===== config.mk =====
export PLATFORM = asap7
export DESIGN_NAME = im_loader_flat
export DESIGN_NICKNAME = d
export VERILOG_FILES = /design/src/rtl/im_loader_if.sv /design/src/rtl/im_loader.sv /design/src/flat_wrapper.sv
export SDC_FILE = /design/constraint.sdc
export NUM_CORES = 1
export LEC_CHECK = 0
export BUFFER_PORTS_ARGS = -buffer_cell BUFx2_ASAP7_75t_R
export CAP_MARGIN = 20
export CORE_UTILIZATION = 51
export CORNER = BC
export DETAILED_ROUTE_END_ITERATION = 10
export PLACE_DENSITY = 0.72
export SYNTH_ARGS = -nofsm -noshare
export SYNTH_HDL_FRONTEND = slang
export SYNTH_SLANG_ARGS = --single-unit

===== constraint.sdc =====
# times in ps, capacitances in fF
create_clock -name clk -period 540 [get_ports clk]
set_input_delay 81 -clock clk [delete_from_list [all_inputs] [get_ports clk]]
set_output_delay 81 -clock clk [all_outputs]
set_load 2 [all_outputs]

===== src/rtl/im_loader_if.sv =====
// Byte-stream and instruction-memory write bus between a program source and im_loader.
// The loader uses the slave modport; the source/memory side uses master.
interface im_loader_if #(
  parameter int IMW = 4,
  parameter int IW  = 32
);
  logic [7:0]     in_byte;
  logic           in_valid;
  logic           in_ready;
  logic           im_we;
  logic [IMW-1:0] im_addr;
  logic [IW-1:0]  im_wdata;

  modport master (
    output in_byte, in_valid,
    input  in_ready, im_we, im_addr, im_wdata
  );

  modport slave (
    input  in_byte, in_valid,
    output in_ready, im_we, im_addr, im_wdata
  );
endinterface


===== src/rtl/im_loader.sv =====
// Loads a length-prefixed byte stream into instruction memory and pulses start when done.
// Optional trailing checksum byte is enabled by defining IM_LOADER_CSUM_EN.
module im_loader #(
  parameter int IMW = 4,
  parameter int IW  = 32
) (
  input  logic        clk,
  input  logic        rst_n,
  input  logic        load_req,
  im_loader_if.slave  bus,
  output logic        start,
  output logic        busy,
  output logic        done,
  output logic        err
);
  localparam int BPW = IW / 8;
  localparam int BIW = (BPW > 1) ? $clog2(BPW) : 1;
  localparam logic [32:0] CAP = 33'd1 << IMW;

  typedef enum logic [2:0] {
    IDLE,
    HDR,
    DATA,
    WRITE,
`ifdef IM_LOADER_CSUM_EN
    CSUM,
`endif
    START,
    DONE
  } state_t;

  state_t         state_reg;
  logic           in_ready_reg;
  logic           im_we_reg;
  logic [IMW-1:0] im_addr_reg;
  logic [IW-1:0]  im_wdata_reg;
  logic           start_reg;
  logic           busy_reg;
  logic           done_reg;
  logic           err_reg;
  logic [BIW-1:0] byte_idx_reg;
  logic [IW-1:0]  word_reg;
  logic [IMW-1:0] len_reg;
`ifdef IM_LOADER_CSUM_EN
  logic [7:0]     csum_reg;
`endif

  logic [IW-1:0]  word_next;
  logic           accept;
  logic           len_ok;
  logic           last_byte;

  assign accept    = bus.in_valid & in_ready_reg;
  assign len_ok    = ({25'd0, bus.in_byte} < CAP);
  assign last_byte = (byte_idx_reg == BIW'(BPW - 1));

  // Little-endian packing: the incoming byte lands in the lane selected by byte_idx.
  generate
    for (genvar gi = 0; gi < BPW; gi++) begin : g_lane
      assign word_next[gi*8 +: 8] = (byte_idx_reg == BIW'(gi)) ? bus.in_byte : word_reg[gi*8 +: 8];
    end
  endgenerate

  always_ff @(posedge clk or negedge rst_n) begin
    if (!rst_n) begin
      state_reg    <= IDLE;
      in_ready_reg <= 1'b0;
      im_we_reg    <= 1'b0;
      im_addr_reg  <= '0;
      im_wdata_reg <= '0;
      start_reg    <= 1'b0;
      busy_reg     <= 1'b0;
      done_reg     <= 1'b0;
      err_reg      <= 1'b0;
      byte_idx_reg <= '0;
      word_reg     <= '0;
      len_reg      <= '0;
`ifdef IM_LOADER_CSUM_EN
      csum_reg     <= '0;
`endif
    end else begin
      im_we_reg <= 1'b0;
      start_reg <= 1'b0;
      case (state_reg)
        IDLE: begin
          if (load_req) begin
            err_reg      <= 1'b0;
            busy_reg     <= 1'b1;
            in_ready_reg <= 1'b1;
            state_reg    <= HDR;
          end
        end
        HDR: begin
          if (accept) begin
            if (!len_ok) begin
              err_reg      <= 1'b1;
              done_reg     <= 1'b1;
              busy_reg     <= 1'b0;
              in_ready_reg <= 1'b0;
              state_reg    <= DONE;
            end else begin
              len_reg      <= IMW'(bus.in_byte);
              byte_idx_reg <= '0;
              im_addr_reg  <= '0;
              word_reg     <= '0;
`ifdef IM_LOADER_CSUM_EN
              csum_reg     <= '0;
`endif
              state_reg    <= DATA;
            end
          end
        end
        DATA: begin
          if (accept) begin
            word_reg <= word_next;
`ifdef IM_LOADER_CSUM_EN
            csum_reg <= csum_reg + bus.in_byte;
`endif
            if (last_byte) begin
              byte_idx_reg <= '0;
              im_wdata_reg <= word_next;
              im_we_reg    <= 1'b1;
              in_ready_reg <= 1'b0;
              state_reg    <= WRITE;
            end else begin
              byte_idx_reg <= byte_idx_reg + BIW'(1);
            end
          end
        end
        WRITE: begin
          // The header bound guarantees im_addr reaches len_reg before it can wrap.
          if (im_addr_reg == len_reg) begin
`ifdef IM_LOADER_CSUM_EN
            in_ready_reg <= 1'b1;
            state_reg    <= CSUM;
`else
            start_reg    <= 1'b1;
            state_reg    <= START;
`endif
          end else begin
            im_addr_reg  <= im_addr_reg + IMW'(1);
            in_ready_reg <= 1'b1;
            state_reg    <= DATA;
          end
        end
`ifdef IM_LOADER_CSUM_EN
        CSUM: begin
          if (accept) begin
            in_ready_reg <= 1'b0;
            if (bus.in_byte == csum_reg) begin
              start_reg <= 1'b1;
              state_reg <= START;
            end else begin
              err_reg   <= 1'b1;
              done_reg  <= 1'b1;
              busy_reg  <= 1'b0;
              state_reg <= DONE;
            end
          end
        end
`endif
        START: begin
          busy_reg  <= 1'b0;
          done_reg  <= 1'b1;
          state_reg <= DONE;
        end
        DONE: begin
          if (load_req) begin
            done_reg     <= 1'b0;
            err_reg      <= 1'b0;
            busy_reg     <= 1'b1;
            in_ready_reg <= 1'b1;
            state_reg    <= HDR;
          end
        end
        default: begin
          state_reg <= IDLE;
        end
      endcase
    end
  end

  assign bus.in_ready = in_ready_reg;
  assign bus.im_we    = im_we_reg;
  assign bus.im_addr  = im_addr_reg;
  assign bus.im_wdata = im_wdata_reg;
  assign start        = start_reg;
  assign busy         = busy_reg;
  assign done         = done_reg;
  assign err          = err_reg;
endmodule


===== src/flat_wrapper.sv =====
// flat-port wrapper written by rule: the top's interface ports become plain ports
module im_loader_flat 
#(
  parameter int IMW = 4,
  parameter int IW  = 32
)
  (clk, rst_n, load_req, start, busy, done, err, bus_in_byte, bus_in_valid, bus_in_ready, bus_im_we, bus_im_addr, bus_im_wdata);
  im_loader_if #(.IMW(IMW), .IW(IW)) bus_i ();
  input  logic clk;
  input  logic rst_n;
  input  logic load_req;
  output logic start;
  output logic busy;
  output logic done;
  output logic err;
  input wire logic [$bits(bus_i.in_byte)-1:0] bus_in_byte;
  input wire logic [$bits(bus_i.in_valid)-1:0] bus_in_valid;
  output wire logic [$bits(bus_i.in_ready)-1:0] bus_in_ready;
  output wire logic [$bits(bus_i.im_we)-1:0] bus_im_we;
  output wire logic [$bits(bus_i.im_addr)-1:0] bus_im_addr;
  output wire logic [$bits(bus_i.im_wdata)-1:0] bus_im_wdata;
  assign bus_i.in_byte = bus_in_byte;
  assign bus_i.in_valid = bus_in_valid;
  assign bus_in_ready = bus_i.in_ready;
  assign bus_im_we = bus_i.im_we;
  assign bus_im_addr = bus_i.im_addr;
  assign bus_im_wdata = bus_i.im_wdata;
  im_loader #(.IMW(IMW), .IW(IW)) u_core (.clk(clk), .rst_n(rst_n), .load_req(load_req), .bus(bus_i), .start(start), .busy(busy), .done(done), .err(err));
endmodule

==> impl_metrics.ini, run 1 <==
[outcome]
run_status = finished, final reports clean

[timing]
hold-worst-slack_ps = 27.2
finalHoldViolCount = 0
layout_min_cycle_time_ps = 283
relSlewSlack = 0.513
drv_slew = 0
setup_tns_ps = 0
setup_ws_ps = 257
setup_viol = 0
clock-skew-final_ps = 4.18
rsz0062_at_grt = false
fmax_mhz = 3530
tightest_slew_ps = 156
period_share = 0.525

[yosys]
synth_simple_gate_area_share = 0.141
syn_area_sq_um = 53.5
avgSynthCellArea_sq_um = 0.154
synthAdderAreaFrac = 0
yosysTopAreaCellShare = 0.531
yosys.area_share.xor_xnor = 0.0180
seq_area_frac_synth = 0.531
synth_comb_area_leader = compound AO/OA/AOI/OAI gates
yosysTopAreaCell = DFFASRHQNx1
synth_compound_area_frac = 0.202
synthTopCellsByArea = DFFASRHQNx1 (53%), AO22x2 (6.5%), OA21x2 (6.3%), INVx1 (6.0%), OR4x1 (5.0%)
synthesis.instances = 348
synth_cell_types = 38
yosysWarnings = 1
ys_ff_latch = 75

[setup_path]
crit_buf_inv = 0
crit_family = simple AND/OR/NAND/NOR gates
crit_type = flop to flop
cp_max_fo = 40
endpoint_kind = flop
reg2reg_slack_ps = 257
slowest_stage = DFFASRHQNx1
r2r_end = u_core.bus.im_wdata[16]$_DFFE_PN0P_
crit_chain = OR2x2, OR3x1, NOR2x2, OA21x2
critPathMaxStageDelay_ps = 102
rr_startpoint = u_core.byte_idx_reg[1]$_DFFE_PN0P_
reg2reg_depth = 4
cp.arrival_ps = 318
cp_data_required_time_ps = 575
critPathLaunchType = flop

[drt]
wl_per_cell_um = 1.75
via_per_inst = 6.47
dr.pass1.iters = 3
vias = 3540
drc = 0
antenna_left = 0
drt-initial-drc-count = 83
drt-total-wl_um = 956

[hold_path]
min_path_type = input port to asynchronous set/reset pin

[clock_network]
cts_tree = built
clk_latency_ps = 48
clockBufferDepth = 2
cts_resized = 0
clock-sinks = 75
numCtsBuffers = 9
hold_buffers = 0
postCtsSetupBuffers = 0
htree_num_levels = 3
clk_pin_slew_ps = 28
clk_root_buffer_cell = BUFx2

[placement]
place.gp.congestion = 0.541
pre_cts_ws_ps = 267
dpl.hpwl_um = 651
place_inst = 529
numPortBuffers = 53

[floorplan]
num_rows = 37
die_h_um = 12.2
core_sq_um = 102
start_util = 0.525
dieArea_sq_um = 150
chipWidth_um = 12.2
ios = 54

[final_layout]
largest_register_ffs = 32
drive_gt1_frac = 0.332
instances_no_fill = 547
diodes = 0
area_growth_pct = 17.8
layout_common_cells = DFFASRHQNx1 (75), TIEHIx1 (75), INVx1 (73)
fin_nets = 480

[global_route]
grt_pass1_wl_mm = 1.55
grt_max_degree = 76
grt-ovfl-total = 0
grt.total_usage = 0.0808
grt_pass1_vias = 3278

[power]
ir_drop_mv = 4.58
p_per_area_nw_per_um2 = 15900
power_uw = 1010
p_leak_uw = 0.0278

[flow_run]
maxCapViolCount = 0
how the worst max path moves through the flow:
stage	startpoint	endpoint	slack [ps]	cells after the start
4_1_cts	u_core.byte_idx_reg[1]$_DFFE_PN0P_	u_core.bus.im_wdata[22]$_DFFE_PN0P_	262	4
3_3_place_gp	u_core.byte_idx_reg[1]$_DFFE_PN0P_	u_core.bus.im_wdata[18]$_DFFE_PN0P_	270	4
2_1_floorplan	bus_in_byte[7]	u_core.len_reg[0]$_DFFE_PN0P_	313	6
6_report	u_core.byte_idx_reg[1]$_DFFE_PN0P_	u_core.bus.im_wdata[16]$_DFFE_PN0P_	257	4
5_1_grt	u_core.byte_idx_reg[1]$_DFFE_PN0P_	u_core.bus.im_wdata[16]$_DFFE_PN0P_	247	4
3_5_place_dp	u_core.byte_idx_reg[1]$_DFFE_PN0P_	u_core.bus.im_wdata[22]$_DFFE_PN0P_	267	4
layer usage:
metal	track usage	vias up	wire length [um]
M2	0.187	1973	361
M7	0	-	0
M6	0	0	0
M4	0.0243	42	94
M1	-	1320	-
M3	0.156	205	459
M5	0.0326	0	40
stage by stage:
stage               utilization  cell area, sq um
floorplan                     -              56.7
global placement          0.592              60.4
detailed placement        0.592              60.4
CTS                       0.612              62.4
global route              0.618              63.0
finish                    0.618              63.0
where the power goes:
part | switching [uW] | internal [uW] | leakage, uW | total (uW)
Sequential | 76.8 | 338 | 0.00858 | 415
Combinational | 210 | 230 | 0.0178 | 441
Clock | 76.8 | 72.4 | 0.00145 | 149
layout make-up:
type                    count  area [sq um]
flip-flops and latches     75          28.4
tie cells                  75          3.28
clock buffers              13          1.53
multi-input cells         177          19.3
inverters                  75          3.35
fillers                   538          38.9
clock inverters             3         0.496
repair buffers             55          4.51
well taps                  74          2.16
cells by family (layout without fill, tap and decap cells):
family,count (synthesis),after routing
AO/OA/AOI/OAI,93,93
XOR/XNOR,6,6
buffers and inverters,95,146
flip-flops,75,75
other,1,75
AND/OR/NAND/NOR,78,78
cell usage after synthesis (all sizes together):
master and number:
NAND2 11, DFFASRHQN 75, OR3 6, NOR2 13
OA211 1, AO22 25, AO222 1, AO21 22
AO221 1, AND2 5, TIEHI 1, OA21 33
XNOR2 6, OR2 5, AOI21 1, BUF 20
OAI21 3, AO32 2, NAND3 2, AND4 1
AO211 1, AND3 8, AOI22 1, INV 75
OR4 27, OAI22 2
No activity file was read; power rests on OpenSTA's default activity.
==> inputs of run 2 (changes only) <==
- clock period: 540 -> 280 ps (I/O delays scaled with it)
==> run 2 against run 1 <==
  * First-iteration DRC count fell by 11%
  * Clock power rose by 43%
  * Largest power group unchanged
  * Sequential share of layout area is 0.80 points higher
  * Routed wire length increased by 1.3%
  * Largest cell class unchanged
  * Cell count is 0.18% lower
  * Global-route usage barely moved
==> impl_metrics.ini, run 2 (synthesized netlist as in run 1, its figures left out) <==
[setup_path]
slowest_stage = DFFASRHQNx1
reg2reg_slack_ps = 41
critPathMaxStageDelay_ps = 69
cp.arrival_ps = 271
crit_start = u_core.state_reg[0]$_DFFE_PN0P_
rr_startpoint = u_core.state_reg[0]$_DFFE_PN0P_
r2r_end = u_core.word_reg[3]$_DFFE_PN0P_
crit_type = flop to flop
reg2reg_depth = 5
endpoint_kind = flop
crit_path_end = u_core.word_reg[3]$_DFFE_PN0P_
cp_max_fo = 28
critPathLaunchType = flop
crit_chain = INVx4, OR3x2, OR2x2, NOR2x1, AO22x2
cp_data_required_time_ps = 313

[drt]
drt-total-wl_um = 968
drt-m2-wl_um = 359
dr.pass1.iters = 4
drt-initial-drc-count = 74
dr_wl_m3_um = 460
antenna_left = 0
wl_per_cell_um = 1.77
vias = 3549
via_per_inst = 6.50
dr_wl_m4_um = 107
drc = 0

[timing]
setup_tns_ps = 0
clock-skew-final_ps = 4.54
finalHoldViolCount = 0
period_share = 0.853
rsz0062_at_grt = false
relSlewSlack = 0.628
tightest_slew_ps = 119
setup_viol = 0
layout_min_cycle_time_ps = 239
drv_slew = 0
fmax_mhz = 4190

[clock_network]
hold_buffers = 0
clk_latency_ps = 47
htree_num_levels = 3
clk_root_buffer_cell = BUFx2
clockBufferDepth = 2
clock-sinks = 75
clk_pin_slew_ps = 26
cts_resized = 0
numCtsBuffers = 9
cts_tree = built
postCtsSetupBuffers = 0

[final_layout]
largest_register_ffs = 32
instances_no_fill = 546
fill_cells = 549
drive_gt1_frac = 0.331
diodes = 0
fin_nets = 482
area_growth_pct = 15.7
layout_common_cells = DFFASRHQNx1 (75), TIEHIx1 (75), INVx1 (73)
finish.utilization = 0.607

[global_route]
grt-ovfl-total = 0
grt.total_usage = 0.0811
grt_pass1_vias = 3205
grt_max_degree = 76
grt_pass1_wl_mm = 1.56

[floorplan]
die_h_um = 12.2
num_rows = 37
start_util = 0.525
dieArea_sq_um = 150
core_sq_um = 102
chipWidth_um = 12.2
ios = 54

[power]
p_seq_frac = 0.402
combPwrFrac = 0.484
p_per_area_nw_per_um2 = 30200
p_leak_uw = 0.0269
switching_share = 0.369
ir_drop_mv = 8.82
clkPwrFrac = 0.114
p_sw_uw = 691
intPower_uw = 1180

[placement]
place.gp.congestion = 0.549
numPortBuffers = 53
dpl.hpwl_um = 668
place_inst = 533

[flow_run]
maxCapViolCount = 0

[hold_path]
min_path_type = input port to asynchronous set/reset pin

[outcome]
run_status = finished, final reports clean
==> run 2: cell types whose count changed in the layout (fill, tap and decap cells not counted), sizes merged <==
cell / before / now
CKINVDC: 1 / 0
==> run 2: how the worst min path moves through the flow <==
stage / end / slack (ps) / depth (start not counted)
global route: u_core.bus.im_wdata[30]$_DFFE_PN0P_ / 9 / 2
floorplan: u_core.bus.im_addr[0]$_DFFE_PN0P_ / 25 / 0
global placement: u_core.bus.in_ready$_DFFE_PN0P_ / 43 / 1
finish: u_core.bus.im_we$_DFF_PN0_ / 9 / 2
detailed placement: u_core.bus.in_ready$_DFFE_PN0P_ / 43 / 1
CTS: u_core.bus.im_wdata[30]$_DFFE_PN0P_ / 12 / 2
==> run 2: area by class of cell <==
| cell class | count | area, sq um | share of cell area |
|---|---|---|---|
| inverter | 75 | 3.35 | 0.0541 |
| tie | 75 | 3.28 | 0.0530 |
| sequential | 75 | 28.4 | 0.459 |
| timing repair buffer | 57 | 4.27 | 0.0690 |
| multi-input combinational | 177 | 19.3 | 0.311 |
| clock buffer | 11 | 1.01 | 0.0162 |
| tap | 74 | 2.16 | 0.0348 |
| clock inverter | 2 | 0.160 | 0.00259 |
==> run 2: per-layer routing <==
layer  vias up  part of all wire  GRT usage
M3         227              0.48      0.158
M7           -                 0          0
M6           0                 0          0
M2        1957              0.37      0.187
M4          44              0.11     0.0235
M1        1321                 -          -
M5           0             0.041     0.0321
==> run 2: critical path: cells and delay by family (launching register included) <==
kind,cells,cell delay [ps]
compound gates,1,26
buf+inv,1,12
flops,1,69
simple gates,3,113
==> run 2: metrics by stage <==
| step | setup slack [ps] | total power [uW] | hold slack (ps) | area [sq um] |
|---|---|---|---|---|
| floorplan | 91.2 | 1510 | 25.1 | 56.7 |
| global placement | 54.7 | 1660 | 43.4 | 60.8 |
| detailed placement | 49.6 | 1670 | 43.0 | 60.8 |
| CTS | 46.0 | 1880 | 11.7 | 61.9 |
| global route | 37.9 | 1940 | 8.89 | 61.9 |
| finish | 41.3 | 1870 | 8.97 | 61.9 |
==> run 2: power groups by stage <==
stage          Combinational, uW  Clock [uW]  Sequential (uW)
2_1_floorplan                770           0              742
3_3_place_gp                 897           0              764
3_5_place_dp                 905           0              767
4_1_cts                      909         215              753
5_1_grt                      950         227              764
6_report                     905         213              753
==> inputs of run 3 (changes only) <==
- RECOVER_POWER: not set -> 25
==> run 3 against run 2 <==
  * Die area unchanged
  * Maximum frequency unchanged
  * Core utilization shrank 0.072 points
  * Critical path type unchanged
==> impl_metrics.ini, run 3 (synthesized netlist as in run 1, its figures left out) <==
[outcome]
run_status = finished, final reports clean

[drt]
drt-total-wl_um = 968
via_per_inst = 6.50
wl_per_cell_um = 1.77
drt-initial-drc-count = 74
dr.pass1.iters = 4
antenna_left = 0
vias = 3549
drc = 0

[global_route]
grt_pass1_vias = 3205
grt.total_usage = 0.0811
grt_pass1_wl_mm = 1.56
grt_max_degree = 76
grt-ovfl-total = 0

[hold_path]
hold_end = u_core.bus.im_wdata[27]$_DFFE_PN0P_
min_path_type = input port to flop
worstHoldPathCells = 2
hold_start = bus_in_byte[3]

[clock_network]
clock-sinks = 75
htree_num_levels = 3
numCtsBuffers = 9
cts_tree = built
clk_pin_slew_ps = 27
postCtsSetupBuffers = 0
hold_buffers = 0
clk_root_buffer_cell = BUFx2
clockBufferDepth = 2
cts_resized = 0
clk_latency_ps = 47

[setup_path]
rr_startpoint = u_core.state_reg[0]$_DFFE_PN0P_
reg2reg_slack_ps = 41
crit_type = flop to flop
endpoint_kind = flop
r2r_end = u_core.word_reg[3]$_DFFE_PN0P_
cp_max_fo = 28
critPathLaunchType = flop
cp_data_required_time_ps = 313
cp.arrival_ps = 271
reg2reg_depth = 5

[timing]
clock-skew-final_ps = 4.54
setup_viol = 0
setup_tns_ps = 0
rsz0062_at_grt = false
relSlewSlack = 0.240
period_share = 0.853
drv_slew = 0
finalHoldViolCount = 0
layout_min_cycle_time_ps = 239
fmax_mhz = 4190
tightest_slew_ps = 243
setup_ws_ps = 41.3

[placement]
numPortBuffers = 53
pre_cts_ws_ps = 49.6
place.gp.congestion = 0.549
place_inst = 533
dpl.hpwl_um = 668

[floorplan]
dieArea_sq_um = 150
die_h_um = 12.2
core_sq_um = 102
chipWidth_um = 12.2
ios = 54
start_util = 0.525
num_rows = 37

[final_layout]
instances_no_fill = 546
largest_register_ffs = 32
seq_area_sq_um = 28.4
layout_common_cells = DFFASRHQNx1 (75), TIEHIx1 (75), INVx1 (73)
drive_gt1_frac = 0.331
area_growth_pct = 15.6
fin_nets = 482
multiInputGateArea_sq_um = 19.3
fill_cells = 550
diodes = 0

[power]
p_leak_uw = 0.0268
power_uw = 1870
ir_drop_mv = 8.83
p_per_area_nw_per_um2 = 30300

[flow_run]
maxCapViolCount = 0
[run 3: changes by cell type in the layout (fill, tap and decap cells not counted)]
| cell | change |
|---|---|
| BUFx6f | -1 |
| BUFx2 | +1 |
[run 3: worst max-delay path, stage by stage, from the launching register on]
cell and delay [ps]:
DFFASRHQNx1 69, INVx4 12, OR3x2 32, OR2x2 46, NOR2x1 35, AO22x2 26
[run 3: area by class of cell]
class,count,share of cell area
sequential,75,0.460
multi-input combinational,177,0.312
timing repair buffer,57,0.0679
inverter,75,0.0542
tie,75,0.0530
tap,74,0.0349
clock buffer,11,0.0163
clock inverter,2,0.00259
[run 3: layer usage]
metal / track usage / up-vias / routed length [um]
M7: 0 / - / 0
M6: 0 / 0 / 0
M5: 0.0321 / 0 / 40
M4: 0.0235 / 44 / 107
M3: 0.158 / 227 / 460
M2: 0.187 / 1957 / 359
M1: - / 1321 / -
[run 3: how the worst max path moves through the flow]
stage | start | cells after the start | endpoint
floorplan | u_core.byte_idx_reg[1]$_DFFE_PN0P_ | 7 | u_core.bus.im_wdata[10]$_DFFE_PN0P_
CTS | u_core.state_reg[0]$_DFFE_PN0P_ | 5 | u_core.word_reg[22]$_DFFE_PN0P_
global placement | u_core.state_reg[0]$_DFFE_PN0P_ | 5 | u_core.word_reg[22]$_DFFE_PN0P_
detailed placement | u_core.state_reg[0]$_DFFE_PN0P_ | 5 | u_core.word_reg[1]$_DFFE_PN0P_
global route | u_core.state_reg[0]$_DFFE_PN0P_ | 5 | u_core.word_reg[20]$_DFFE_PN0P_
finish | u_core.state_reg[0]$_DFFE_PN0P_ | 5 | u_core.word_reg[3]$_DFFE_PN0P_
[run 3: through the flow]
stage          cell area, sq um   util  hold WS [ps]
2_1_floorplan              56.7      -          25.1
3_3_place_gp               60.8  0.596          43.4
3_5_place_dp               60.8  0.596          43.0
4_1_cts                    61.9  0.607          11.7
5_1_grt                    61.9  0.607          8.89
6_report                   61.9  0.607          13.2
[run 3: power breakdown]
part	internal (uW)	switching, uW	leakage, uW	total [uW]
logic	449	456	0.0174	905
clock network	79.0	134	0.000810	213
registers	654	100	0.00858	754
total	1180	691	0.0268	1870
